## src/rtl/chrono_pkg.sv

```systemverilog
// Shared definitions for the chronometer display path: digit types,
// segment constants and the active-low BCD segment table.
package chrono_pkg;

  typedef logic [3:0] bcd_t;
  typedef logic [1:0] digit_idx_t;

  // Segment codes are {g,f,e,d,c,b,a}, active-low (0 = segment lit).
  localparam logic [6:0] SEG_BLANK = 7'h7F;
  localparam logic [6:0] SEG_DASH  = 7'h3F;

  // Digit slot whose decimal point separates seconds from hundredths.
  localparam digit_idx_t DP_DIGIT = 2'd2;

  localparam logic [6:0] SEG_LUT [0:9] = '{
    7'b1000000,  // 0
    7'b1111001,  // 1
    7'b0100100,  // 2
    7'b0110000,  // 3
    7'b0011001,  // 4
    7'b0010010,  // 5
    7'b0000010,  // 6
    7'b1111000,  // 7
    7'b0000000,  // 8
    7'b0010000   // 9
  };

endpackage

```

## src/rtl/seg7_decode.sv

```systemverilog
// Combinational BCD to active-low 7-segment decoder. Non-decimal codes
// (10..15) show a dash so a corrupted digit is visible on the display.
module seg7_decode
  import chrono_pkg::*;
(
  input  bcd_t       bcd,
  output logic [6:0] seg
);

  // Table lookup for 0..9, dash for everything else.
  always_comb begin
    seg = SEG_DASH;
    if (bcd < 4'd10) begin
      seg = SEG_LUT[bcd];
    end
  end

endmodule

```

## src/rtl/chrono_display_scan.sv

```systemverilog
// Time-multiplexed 4-digit 7-segment driver for the chronometer.
// A snapshot of all four digits is taken at each frame start so a frame
// never mixes two counter values. One digit is lit per SCAN_DIV clocks.
// Outputs are registered: they follow the scan index one clock late.
module chrono_display_scan
  import chrono_pkg::*;
#(
  parameter int SCAN_DIV     = 1000,
  parameter int BLINK_FRAMES = 64,
  parameter bit ACTIVE_LOW   = 1'b1
) (
  input  logic       clock,
  input  logic       reset,
  input  bcd_t       du,
  input  bcd_t       dd,
  input  bcd_t       su,
  input  bcd_t       sd,
  input  logic       blank_lz,
  input  logic       hold,
  output logic [6:0] seg,
  output logic       dp,
  output logic [3:0] an
);

  localparam int PW = (SCAN_DIV > 1) ? $clog2(SCAN_DIV) : 1;
  localparam int FW = (BLINK_FRAMES > 1) ? $clog2(BLINK_FRAMES) : 1;
  localparam logic [PW-1:0] PRESC_LAST = PW'(SCAN_DIV - 1);
  localparam logic [FW-1:0] FRAME_LAST = FW'(BLINK_FRAMES - 1);

  logic [PW-1:0] presc;
  logic          tick;
  logic          frame_start;
  digit_idx_t    idx;
  logic          scanning;     // set by the first tick after reset
  bcd_t          snap_du, snap_dd, snap_su, snap_sd;
  logic [FW-1:0] frame_cnt;
  logic          blink_phase;
  bcd_t          cur_digit;
  logic [6:0]    cur_code;
  logic          blank_digit;
  logic [6:0]    seg_n;
  logic          dp_n;
  logic [3:0]    an_n;

  assign tick        = (presc == PRESC_LAST);
  assign frame_start = tick && (idx == 2'd3);

  // Prescaler: counts 0..SCAN_DIV-1, tick on the last count.
  always_ff @(posedge clock) begin
    if (reset) begin
      presc <= '0;
    end else if (tick) begin
      presc <= '0;
    end else begin
      presc <= presc + 1'b1;
    end
  end

  // Scan index and frame snapshot; idx starts at 3 so the first tick opens a frame.
  always_ff @(posedge clock) begin
    if (reset) begin
      idx      <= 2'd3;
      scanning <= 1'b0;
      snap_du  <= '0;
      snap_dd  <= '0;
      snap_su  <= '0;
      snap_sd  <= '0;
    end else if (tick) begin
      idx      <= (idx == 2'd3) ? 2'd0 : idx + 2'd1;
      scanning <= 1'b1;
      if (idx == 2'd3) begin
        snap_du <= du;
        snap_dd <= dd;
        snap_su <= su;
        snap_sd <= sd;
      end
    end
  end

  // Blink: frame counter always runs; phase toggles on wrap while held, clears otherwise.
  always_ff @(posedge clock) begin
    if (reset) begin
      frame_cnt   <= '0;
      blink_phase <= 1'b0;
    end else if (frame_start) begin
      frame_cnt <= (frame_cnt == FRAME_LAST) ? '0 : frame_cnt + 1'b1;
      if (!hold) begin
        blink_phase <= 1'b0;
      end else if (frame_cnt == FRAME_LAST) begin
        blink_phase <= ~blink_phase;
      end
    end
  end

  seg7_decode u_decode (
    .bcd (cur_digit),
    .seg (cur_code)
  );

  // Active-low view of the digit selected by idx, with blanking and blink applied.
  always_comb begin
    cur_digit = snap_du;
    case (idx)
      2'd0:    cur_digit = snap_du;
      2'd1:    cur_digit = snap_dd;
      2'd2:    cur_digit = snap_su;
      default: cur_digit = snap_sd;
    endcase
    blank_digit = blank_lz && (idx == 2'd3) && (snap_sd == 4'd0);
    seg_n       = blank_digit ? SEG_BLANK : cur_code;
    dp_n        = !((idx == DP_DIGIT) && !blank_digit);
    an_n        = (hold && blink_phase) ? 4'hF : ~(4'b0001 << idx);
    if (!scanning) begin
      seg_n = SEG_BLANK;
      dp_n  = 1'b1;
      an_n  = 4'hF;
    end
  end

  // Output register; polarity is applied only here.
  always_ff @(posedge clock) begin
    if (reset) begin
      seg <= ACTIVE_LOW ? SEG_BLANK : 7'h00;
      dp  <= ACTIVE_LOW;
      an  <= ACTIVE_LOW ? 4'hF : 4'h0;
    end else if (ACTIVE_LOW) begin
      seg <= seg_n;
      dp  <= dp_n;
      an  <= an_n;
    end else begin
      seg <= ~seg_n;
      dp  <= ~dp_n;
      an  <= ~an_n;
    end
  end

endmodule

```

## config.mk

```make
export PLATFORM = ihp-sg13g2
export DESIGN_NAME = chrono_display_scan
export DESIGN_NICKNAME = d
export VERILOG_FILES = /design/src/rtl/chrono_pkg.sv /design/src/rtl/seg7_decode.sv /design/src/rtl/chrono_display_scan.sv
export SDC_FILE = /design/constraint.sdc
export NUM_CORES = 1
export LEC_CHECK = 0
export BUFFER_PORTS_ARGS = -buffer_cell sg13g2_buf_1
export CORE_UTILIZATION = 35
export DETAILED_ROUTE_END_ITERATION = 8
export SKIP_CTS_REPAIR_TIMING = 1
export SYNTH_ARGS = -nofsm -noshare
export SYNTH_HDL_FRONTEND = slang
export SYNTH_SLANG_ARGS = --single-unit
```

## constraint.sdc

```tcl
create_clock -name clock -period 2.59 [get_ports clock]
set_clock_uncertainty 0.1 [all_clocks]
set_input_delay 0.259 -clock clock [delete_from_list [all_inputs] [get_ports clock]]
set_output_delay 0.259 -clock clock [all_outputs]
set_load 0.02 [all_outputs]
```

==> run metrics, run 1 <==
drt pass-1 iters 4; hold depth 3; Slew headroom 0.8848; post-synth cell types 29; Placement Rows 28; power density over cell area 266.1 mW/mm2; Die ar. 0.02077 mm2; post-DR wirelength/cell 19.23 um; worst vdd ir 1.944 mV; clk root buf buf_4; register area share after synthesis 0.5642; Clk Latency, worst-skew pair 0.23 ns; endpoints failing setup 0; initial antenna violation count 0; register bit total from synthesis 48; leak pwr 427.3 nW; Synth Instances 232; drt total wl 6133 um; DP HPWL 4839 um; largest family of logic cells by synthesized area simple AND/OR/NAND/NOR gates; post-synthesis xor/xnor area fraction 0.05572; Final Net Count 341; largest net degree at the start of global routing 9; IO Port Bufs 31; Worst Setup EP blink_phase; n_taps 0; mapped cell area 0.004168 mm2; status finished clean; most used flip-flop cell after synthesis dfrbpq_1; slowest CP cell buf_1; slowest cell delay on critical path 0.25 ns; Pins Over Slew Limit 0; CP Depth 6; Pwr Total 1.281 mW; CP arrival 1.57 ns; Starting Density 0.3630; sw frac 0.1340; Seq pwr share 0.761; routability cong. 0.4701; RSZ-0062 raised after global routing no; Antenna Nets Post-Route 0; Simple-Gate Fraction of Synth Area 0.2268; Setup TNS Final 0 ns; max-fanout violation count 0; FF-to-FF setup slack 1.03 ns; total gr overflow 0; vias in the first global route 1706; CTS tree done; syn_area_per_cell 17.96 um2; CP required 2.60 ns; Setup crit end kind flip-flop; CORE AREA 0.01148 mm2; number of remaining DRC errors 0; CTS Buf Count 9; worst-path fanout max 7; highest-count cells in the layout ignoring fill and taps dfrbpq_1 (48), tiehi (48), nand2_1 (47); clock slew at reported path FFs 0.04 ns; drt first-iter violations 82; Hold Crit Class in2reg; post-synthesis mux area share 0.04528; final worst-path cycle share 0.6009; R2R cell count 6; YS warnings 1; vias per inst 5.091; Clk pwr share 0.218; R2R Path Start idx[0]; Tmin final 1.556 ns; fmax 642.6 MHz; Post-Place Setup Slack 1.041 ns; Vias 1624; final setup margin 1.034 ns; Startpoint Class flip-flop; kind of cell adding the most delay to the critical path simple AND/OR/NAND/NOR gates; overall die width 144.1 um; NetSw 0.1716 mW; Comb pwr share 0.021; Num Clock Sinks 48; CP cell instances buf_1 -> and2_1 -> nand2_1 -> nor4_1 -> nand3_1 -> mux2_1; GRT Total Usage 0.04380; Worst Path Buf+Inv 1; # IOs 32; compound-cell area share of the yosys netlist 0.06182; r2r endpoint blink_phase; Max-cap violations 0; first-pass GRT wire length 10350 um; Pint 1.109 mW; critical path class reg2reg; Worst Max-Slew Pin Slew 0.2890 ns; Crit. Startpoint idx[0]; htree depth 3; final hold violation count 0; Area Growth Syn to Fin 15.50%; die height 144.1 um; CTS max path bufs 2; diodes inserted 0; share of layout cells above drive strength 1 0.03762
-- metal layers --
metal / up-vias / wire (um) / global-route usage
Metal4: 0 / 73 / 0
Metal1: 930 / - / -
Metal2: 674 / 3452 / 0.1163
Metal5: - / 0 / 0
Metal3: 20 / 2608 / 0.06517
-- tightest hold or removal path, stage by stage --
cell and delay, ns:
buf_1 0.05, nand2_1 0.03, a21oi_1 0.05
-- cells by family after synthesis --
group / after synthesis
compound gates: 28
xor+xnor: 16
buf+inv: 20
flops: 48
mux: 6
other cells: 1
simple gates: 113
-- through the flow --
stage	std cells	hold slack, ns	util	cell area [um2]
after floorplan	279	0.1725	-	4509
after global placement	310	0.1586	0.4079	4683
after detailed placement	310	0.1624	0.4079	4683
after CTS	319	0.08532	0.4192	4814
after global routing	319	0.07852	0.4192	4814
final	319	0.09823	0.4192	4814
-- layout make-up --
class | instances | area [um2]
clock buffer | 9 | 130.6
multi-input combinational | 163 | 1624
inverter | 6 | 32.66
sequential | 48 | 2351
tie | 48 | 348.4
timing repair buffer | 45 | 326.6
fill | 726 | 6668
-- power groups by stage --
stage	combinational [mW]	sequential, mW	clock (mW)
floorplan	0.0153	0.987	0
global placement	0.0256	0.987	0
detailed placement	0.0256	0.987	0
CTS	0.0257	0.974	0.292
global route	0.0306	0.974	0.321
finish	0.0263	0.975	0.279
-- worst min path at each step --
| stage | from | to | slack [ns] |
|---|---|---|---|
| 2_1_floorplan | snap_dd[0] | snap_dd[0] | 0.17 |
| 3_3_place_gp | idx[0] | an[1] | 0.16 |
| 3_5_place_dp | idx[0] | an[1] | 0.16 |
| 4_1_cts | dd[0] | snap_dd[0] | 0.09 |
| 5_1_grt | sd[2] | snap_sd[2] | 0.08 |
| 6_report | dd[0] | snap_dd[0] | 0.1 |
-- cells in the mapped netlist (3+ instances only) --
library cell / count / area [um2]
nand3_1: 12 / 108.9
xnor2_1: 8 / 116.1
inv_1: 6 / 32.66
mux4_1: 4 / 152.4
nor2b_1: 4 / 36.29
buf_1: 8 / 58.06
o21ai_1: 6 / 54.43
xor2_1: 8 / 116.1
nor4_1: 3 / 32.66
a21oi_1: 21 / 190.5
dfrbpq_1: 48 / 2351
nor3_1: 4 / 36.29
nor2_1: 24 / 174.2
nand2_1: 47 / 341.1
and2_1: 4 / 36.29
or2_1: 4 / 36.29
nand2b_1: 4 / 36.29
-- flip-flops by register name (all words and copies together), names as in the netlist --
| register | cells |
|---|---|
| snap_du | 4 |
| snap_sd | 4 |
| scanning | 1 |
| seg | 7 |
| dp | 1 |
| snap_su | 4 |
| idx | 2 |
| frame_cnt | 6 |
| presc | 10 |
| an | 4 |
| snap_dd | 4 |
| blink_phase | 1 |
(Power assumes the default switching activity.)
==> run 2, diff against run 1 <==
==> constraint.sdc (replaced) <==
create_clock -name clock -period 1.3 [get_ports clock]
set_clock_uncertainty 0.1 [all_clocks]
set_input_delay 0.13 -clock clock [delete_from_list [all_inputs] [get_ports clock]]
set_output_delay 0.13 -clock clock [all_outputs]
set_load 0.02 [all_outputs]
==> run 2 against run 1 <==
  * Setup slack got worse by 1.0 ns
  * Clock-buffer cell count did not move
  * Power rose by 100%
  * Via count rose by 7.5%
  * Register-to-register slack got worse by 1.0 ns
  * First-iteration DRC count rose by 29%
  * Critical path type unchanged
  * Critical endpoint is now frame_cnt[5]
  * Largest power group unchanged
==> run metrics, run 2 (synthesis results as in run 1) <==
status finished clean (unchanged); # IOs 32 (unchanged); largest net degree at the start of global routing 9 (unchanged); initial antenna violation count 0 (unchanged); placed insts 322 (was 310); CORE AREA 0.01148 mm2 (unchanged); R2R cell count 5 (was 6); Clk Latency, worst-skew pair 0.23 ns (about the same); Final Net Count 373 (was 341); CTS Buf Count 9 (unchanged); fin util 0.4622 (was 0.4192); CP cell instances or2_1 -> nor4_2 -> nand2_2 -> nor4_2 -> mux2_1 (was buf_1 -> and2_1 -> nand2_1 -> nor4_1 -> nand3_1 -> mux2_1); clk root buf buf_4 (unchanged); startpoint of the worst hold path hold (was dd[0]); slowest CP cell nor4_2 (was buf_1); Num Clock Sinks 48 (unchanged); register bank with the most flops presc (unchanged); diodes inserted 0 (unchanged); fillers 709 (was 726); leak pwr 405.1 nW (was 427.3 nW); vias in the first global route 1730 (was 1706); Hold Crit Class in2reg (unchanged); Die ar. 0.02077 mm2 (unchanged); die height 144.1 um (unchanged); non-filler cells in the finished layout 351 (was 319); Area Growth Syn to Fin 27.34% (was 15.50%); drt first-iter violations 106 (was 82); most frequent CP cell nor4_2; Setup crit end kind flip-flop (unchanged); Slew headroom 0.9099 (was 0.8848); critical path class reg2reg (unchanged); IO Port Bufs 31 (unchanged); Placement Rows 28 (unchanged); Post-Place Setup Slack -0.01969 ns (was 1.041 ns); highest-count cells in the layout ignoring fill and taps buf_1 (50), tiehi (48), nand2_1 (46) (was dfrbpq_1 (48), tiehi (48), nand2_1 (47)); Setup TNS Final 0 ns (unchanged); Top Registers presc (10), seg (7), frame_cnt (6) (unchanged); FF-to-FF setup slack 0.03 ns (was 1.03 ns); CP required 1.32 ns (was 2.60 ns); CTS tree done (unchanged); vias per inst 4.974 (was 5.091); RSZ-0062 raised after global routing yes (was no); Tmin final 1.267 ns (was 1.556 ns); max-fanout violation count 0 (unchanged); Pins Over Slew Limit 0 (unchanged); share of layout cells above drive strength 1 0.09687 (was 0.03762); drt total wl 6714 um (was 6133 um); r2r endpoint frame_cnt[5] (was blink_phase); DP HPWL 4938 um (was 4839 um); power density over cell area 488.3 mW/mm2 (was 266.1 mW/mm2); Vias 1746 (was 1624); R2R Path Start presc[4] (was idx[0]); hold path endpoint an[2] (was snap_dd[0]); final setup margin 0.03267 ns (was 1.034 ns); final hold violation count 0 (unchanged); first-pass GRT wire length 10360 um (was 10350 um); GRT Total Usage 0.04380 (unchanged); most common cell after layout, fill and taps aside buf_1; worst vdd ir 4.241 mV (was 1.944 mV); Worst Max-Slew Pin Slew 0.2258 ns (was 0.2890 ns); drt pass-1 iters 4 (unchanged); overall die width 144.1 um (unchanged); routability cong. 0.4668 (was 0.4701); worst-path fanout max 4 (was 7); endpoints failing setup 0 (unchanged); post-DR wirelength/cell 19.13 um (was 19.23 um); CTS max path bufs 2 (unchanged); hold depth 3 (unchanged); register area 0.002361 mm2 (was 0.002351 mm2); n_taps 0 (unchanged); Multi-input gate area 0.001657 mm2 (was 0.001624 mm2); final worst-path cycle share 0.9749 (was 0.6009); Starting Density 0.3630 (unchanged); CP arrival 1.29 ns (was 1.57 ns); Startpoint Class flip-flop (unchanged); max reg flops 10 (unchanged); clock slew at reported path FFs 0.05 ns (was 0.04 ns); Antenna Nets Post-Route 0 (unchanged); Max-cap violations 0 (unchanged); fmax 789.1 MHz (was 642.6 MHz); total gr overflow 0 (unchanged); htree depth 3 (unchanged); slowest cell delay on critical path 0.23 ns (was 0.25 ns); number of remaining DRC errors 0 (unchanged)
[run 2: cell count changes in the layout (fill, tap and decap cells not counted), sizes merged]
cell         change
dlygate4sd3     +16
buf             +16
[run 2: cell type report]
cell class	count	area share
Sequential cell	48	0.4448
Multi-Input combinational cell	163	0.3121
Timing Repair Buffer	77	0.1467
Tie cell	48	0.06564
Clock buffer	9	0.02462
Inverter	6	0.006154
[run 2: critical path: cells and delay by family, from the launching register on]
kind	cells	cell delay [ns]
mux	1	0.19
flops	1	0.20
simple gates	4	0.67
[run 2: stage by stage]
step                hold WS, ns  power (mW)  area [um2]
floorplan                0.1404       1.996        4509
global placement         0.1825       2.019        4805
detailed placement       0.1875       2.019        4805
CTS                    -0.05075       2.581        4935
global route            0.01125       2.682        5307
finish                  0.01941       2.591        5307
[run 2: worst max path at each step]
| stage | slack, ns | cells past startpoint | startpoint | end |
|---|---|---|---|---|
| CTS | -0.03 | 6 | presc[8] | snap_dd[1] |
| finish | 0.03 | 5 | presc[4] | frame_cnt[5] |
| floorplan | 0.007 | 5 | presc[6] | frame_cnt[5] |
| detailed placement | -0.02 | 6 | presc[8] | snap_dd[1] |
| global route | -0.02 | 5 | presc[4] | frame_cnt[5] |
| global placement | 0.06 | 6 | presc[8] | snap_su[1] |
[run 2: metal layers]
metal	share of wire	track usage	wire length [um]	vias up
Metal4	0.025	0	170	0
Metal3	0.40	0.06468	2660	22
Metal1	-	-	-	994
Metal2	0.58	0.1170	3883	730
Metal5	0	0	0	-
[run 2: report_power, final]
group          switching (mW)  internal, mW  total (mW)
logic                  0.0411        0.0440      0.0851
clock network           0.308         0.254       0.562
registers             0.00456          1.94        1.94
total                   0.353          2.24        2.59
==> run 3, diff against run 2 <==
==> constraint.sdc (replaced) <==
create_clock -name clock -period 1.26 [get_ports clock]
set_clock_uncertainty 0.1 [all_clocks]
set_input_delay 0.126 -clock clock [delete_from_list [all_inputs] [get_ports clock]]
set_output_delay 0.126 -clock clock [all_outputs]
set_load 0.02 [all_outputs]
==> run 3 against run 2 <==
  * The flow now finishes with violations (setup timing)
  * Combinational power increased by 4.5%
  * Critical path depth grew 2
  * Power rose by 6.6%
  * Register-to-register slack got worse by 0.05 ns
  * Sequential share of layout area down 1.0 points
  * Final area increased by 2.5%
  * Critical path type unchanged
==> run metrics, run 3 (synthesis results as in run 1) <==
clock slew at reported path FFs 0.05 ns (about the same); overall die width 144.1 um (unchanged); die height 144.1 um (unchanged); RSZ-0062 raised after global routing yes (unchanged); Top Registers presc (10), seg (7), frame_cnt (6) (unchanged); placement-stage cell area 0.004810 mm2 (was 0.004805 mm2); startpoint of the worst hold path hold (unchanged); Starting Density 0.3630 (unchanged); vias per inst 5.000 (was 4.974); drt total wl 6686 um (was 6714 um); drt first-iter violations 65 (was 106); GRT Total Usage 0.04404 (was 0.04380); CP required 1.27 ns (was 1.32 ns); Setup TNS Final -0.03182 ns (was 0 ns); # IOs 32 (unchanged); slowest CP cell nor4_2 (unchanged); final worst-path cycle share 1.011 (was 0.9749); Area Growth Syn to Fin 30.47% (was 27.34%); CP cell instances nand3_1 -> buf_4 -> nor4_2 -> and2_2 -> buf_8 -> xnor2_1 -> nor2_1 (was or2_1 -> nor4_2 -> nand2_2 -> nor4_2 -> mux2_1); Max-cap violations 0 (unchanged); Multi-input gate area 0.001709 mm2 (was 0.001657 mm2); Tmin final 1.274 ns (was 1.267 ns); Antenna Nets Post-Route 0 (unchanged); clk root buf buf_4 (unchanged); hold path endpoint an[2] (unchanged); Setup crit end kind flip-flop (unchanged); routed wl Metal3 2697 um (was 2660 um); largest net degree at the start of global routing 9 (unchanged); share of layout cells above drive strength 1 0.1373 (was 0.09687); Die ar. 0.02077 mm2 (unchanged); DP HPWL 4863 um (was 4938 um); Vias 1785 (was 1746); slowest cell delay on critical path 0.21 ns (was 0.23 ns); CORE AREA 0.01148 mm2 (unchanged); Clk Latency, worst-skew pair 0.23 ns (about the same); Hold Crit Class in2reg (unchanged); status complete, but fails checks (was finished clean); highest-count cells in the layout ignoring fill and taps buf_1 (54), tiehi (48), dfrbpq_1 (41) (was buf_1 (50), tiehi (48), nand2_1 (46)); final setup margin -0.01356 ns (was 0.03267 ns); n_taps 0 (unchanged); fillers 703 (was 709); most common cell after layout, fill and taps aside buf_1 (unchanged); diodes inserted 0 (unchanged); Num Clock Sinks 48 (unchanged); endpoints failing setup 4 (was 0); R2R cell count 7 (was 5); Worst Max-Slew Pin Slew 0.2420 ns (was 0.2258 ns); drt pass-1 iters 4 (unchanged); total gr overflow 0 (unchanged); failing checks setup timing; power density over cell area 507.8 mW/mm2 (was 488.3 mW/mm2); post-DR wirelength/cell 18.73 um (was 19.13 um); Hold WS 0.01270 ns (was 0.01941 ns); htree depth 3 (unchanged); IO Port Bufs 31 (unchanged); routability cong. 0.4753 (was 0.4668); vias in the first global route 1806 (was 1730); CTS tree done (unchanged); max-fanout violation count 0 (unchanged); Final Net Count 372 (was 373); max reg flops 10 (unchanged); Pins Over Slew Limit 0 (unchanged); fin util 0.4736 (was 0.4622); non-filler cells in the finished layout 357 (was 351); final hold violation count 0 (unchanged); critical path class reg2reg (unchanged); Placement Rows 28 (unchanged); FF-to-FF setup slack -0.01 ns (was 0.03 ns); Startpoint Class flip-flop (unchanged); Slew headroom 0.9035 (was 0.9099); CTS max path bufs 2 (unchanged); worst vdd ir 6.045 mV (was 4.241 mV); initial antenna violation count 0 (unchanged); first-pass GRT wire length 10500 um (was 10360 um); register area 0.002364 mm2 (was 0.002361 mm2); CTS Buf Count 9 (unchanged); R2R Path Start presc[8] (was presc[4]); worst-path fanout max 8 (was 4); placed insts 321 (was 322); leak pwr 397.2 nW (was 405.1 nW); number of remaining DRC errors 0 (unchanged); hold depth 3 (unchanged); fmax 785.2 MHz (was 789.1 MHz); Metal4 WL 69 um (was 170 um); post-route cell area 0.005438 mm2 (was 0.005307 mm2); WL Metal2 3920 um (was 3883 um); r2r endpoint frame_cnt[0] (was frame_cnt[5]); CP arrival 1.28 ns (was 1.29 ns); register bank with the most flops presc (unchanged)
==> run 3: where the power goes <==
group          total [mW]  internal [mW]  switching, mW
logic              0.0889         0.0458         0.0431
registers            2.01           2.00        0.00522
clock network       0.667          0.325          0.342
total                2.76           2.37          0.390
==> run 3: through the flow <==
step | worst slack, ns | total power, mW
finish | -0.01356 | 2.762
global route | -0.07964 | 2.859
CTS | -0.07054 | 2.748
detailed placement | -0.04743 | 2.084
global placement | -0.03517 | 2.084
floorplan | 0.0004335 | 2.062
==> run 3: worst max-delay path by stage <==
stage	from	to	slack [ns]	cells after the start
after floorplan	presc[4]	frame_cnt[5]	0.0004	5
after global placement	presc[7]	blink_phase	-0.04	5
after detailed placement	presc[7]	snap_su[1]	-0.05	6
after CTS	presc[7]	snap_sd[3]	-0.07	6
after global routing	presc[8]	blink_phase	-0.08	6
final	presc[8]	frame_cnt[0]	-0.01	7
==> run 3: cell type report <==
| cell class | instances | share of cell area |
|---|---|---|
| clock buffer | 16 | 0.03337 |
| inverter | 6 | 0.006006 |
| multi-input combinational | 163 | 0.3143 |
| sequential | 48 | 0.4348 |
| tie | 48 | 0.06406 |
| timing repair buffer | 76 | 0.1475 |
==> run 3: metal layers <==
layer	vias to the layer above	part of all wire	GRT usage
Metal1	1001	-	-
Metal2	770	0.59	0.1172
Metal3	14	0.40	0.06534
Metal4	0	0.010	0
Metal5	-	0	0
==> run 3: critical path, delay by kind of cell, from the launching register on <==
| kind | cells | cell delay [ns] |
|---|---|---|
| AND/OR/NAND/NOR | 4 | 0.54 |
| XOR/XNOR | 1 | 0.09 |
| flip-flops | 1 | 0.20 |
| buffers and inverters | 2 | 0.21 |
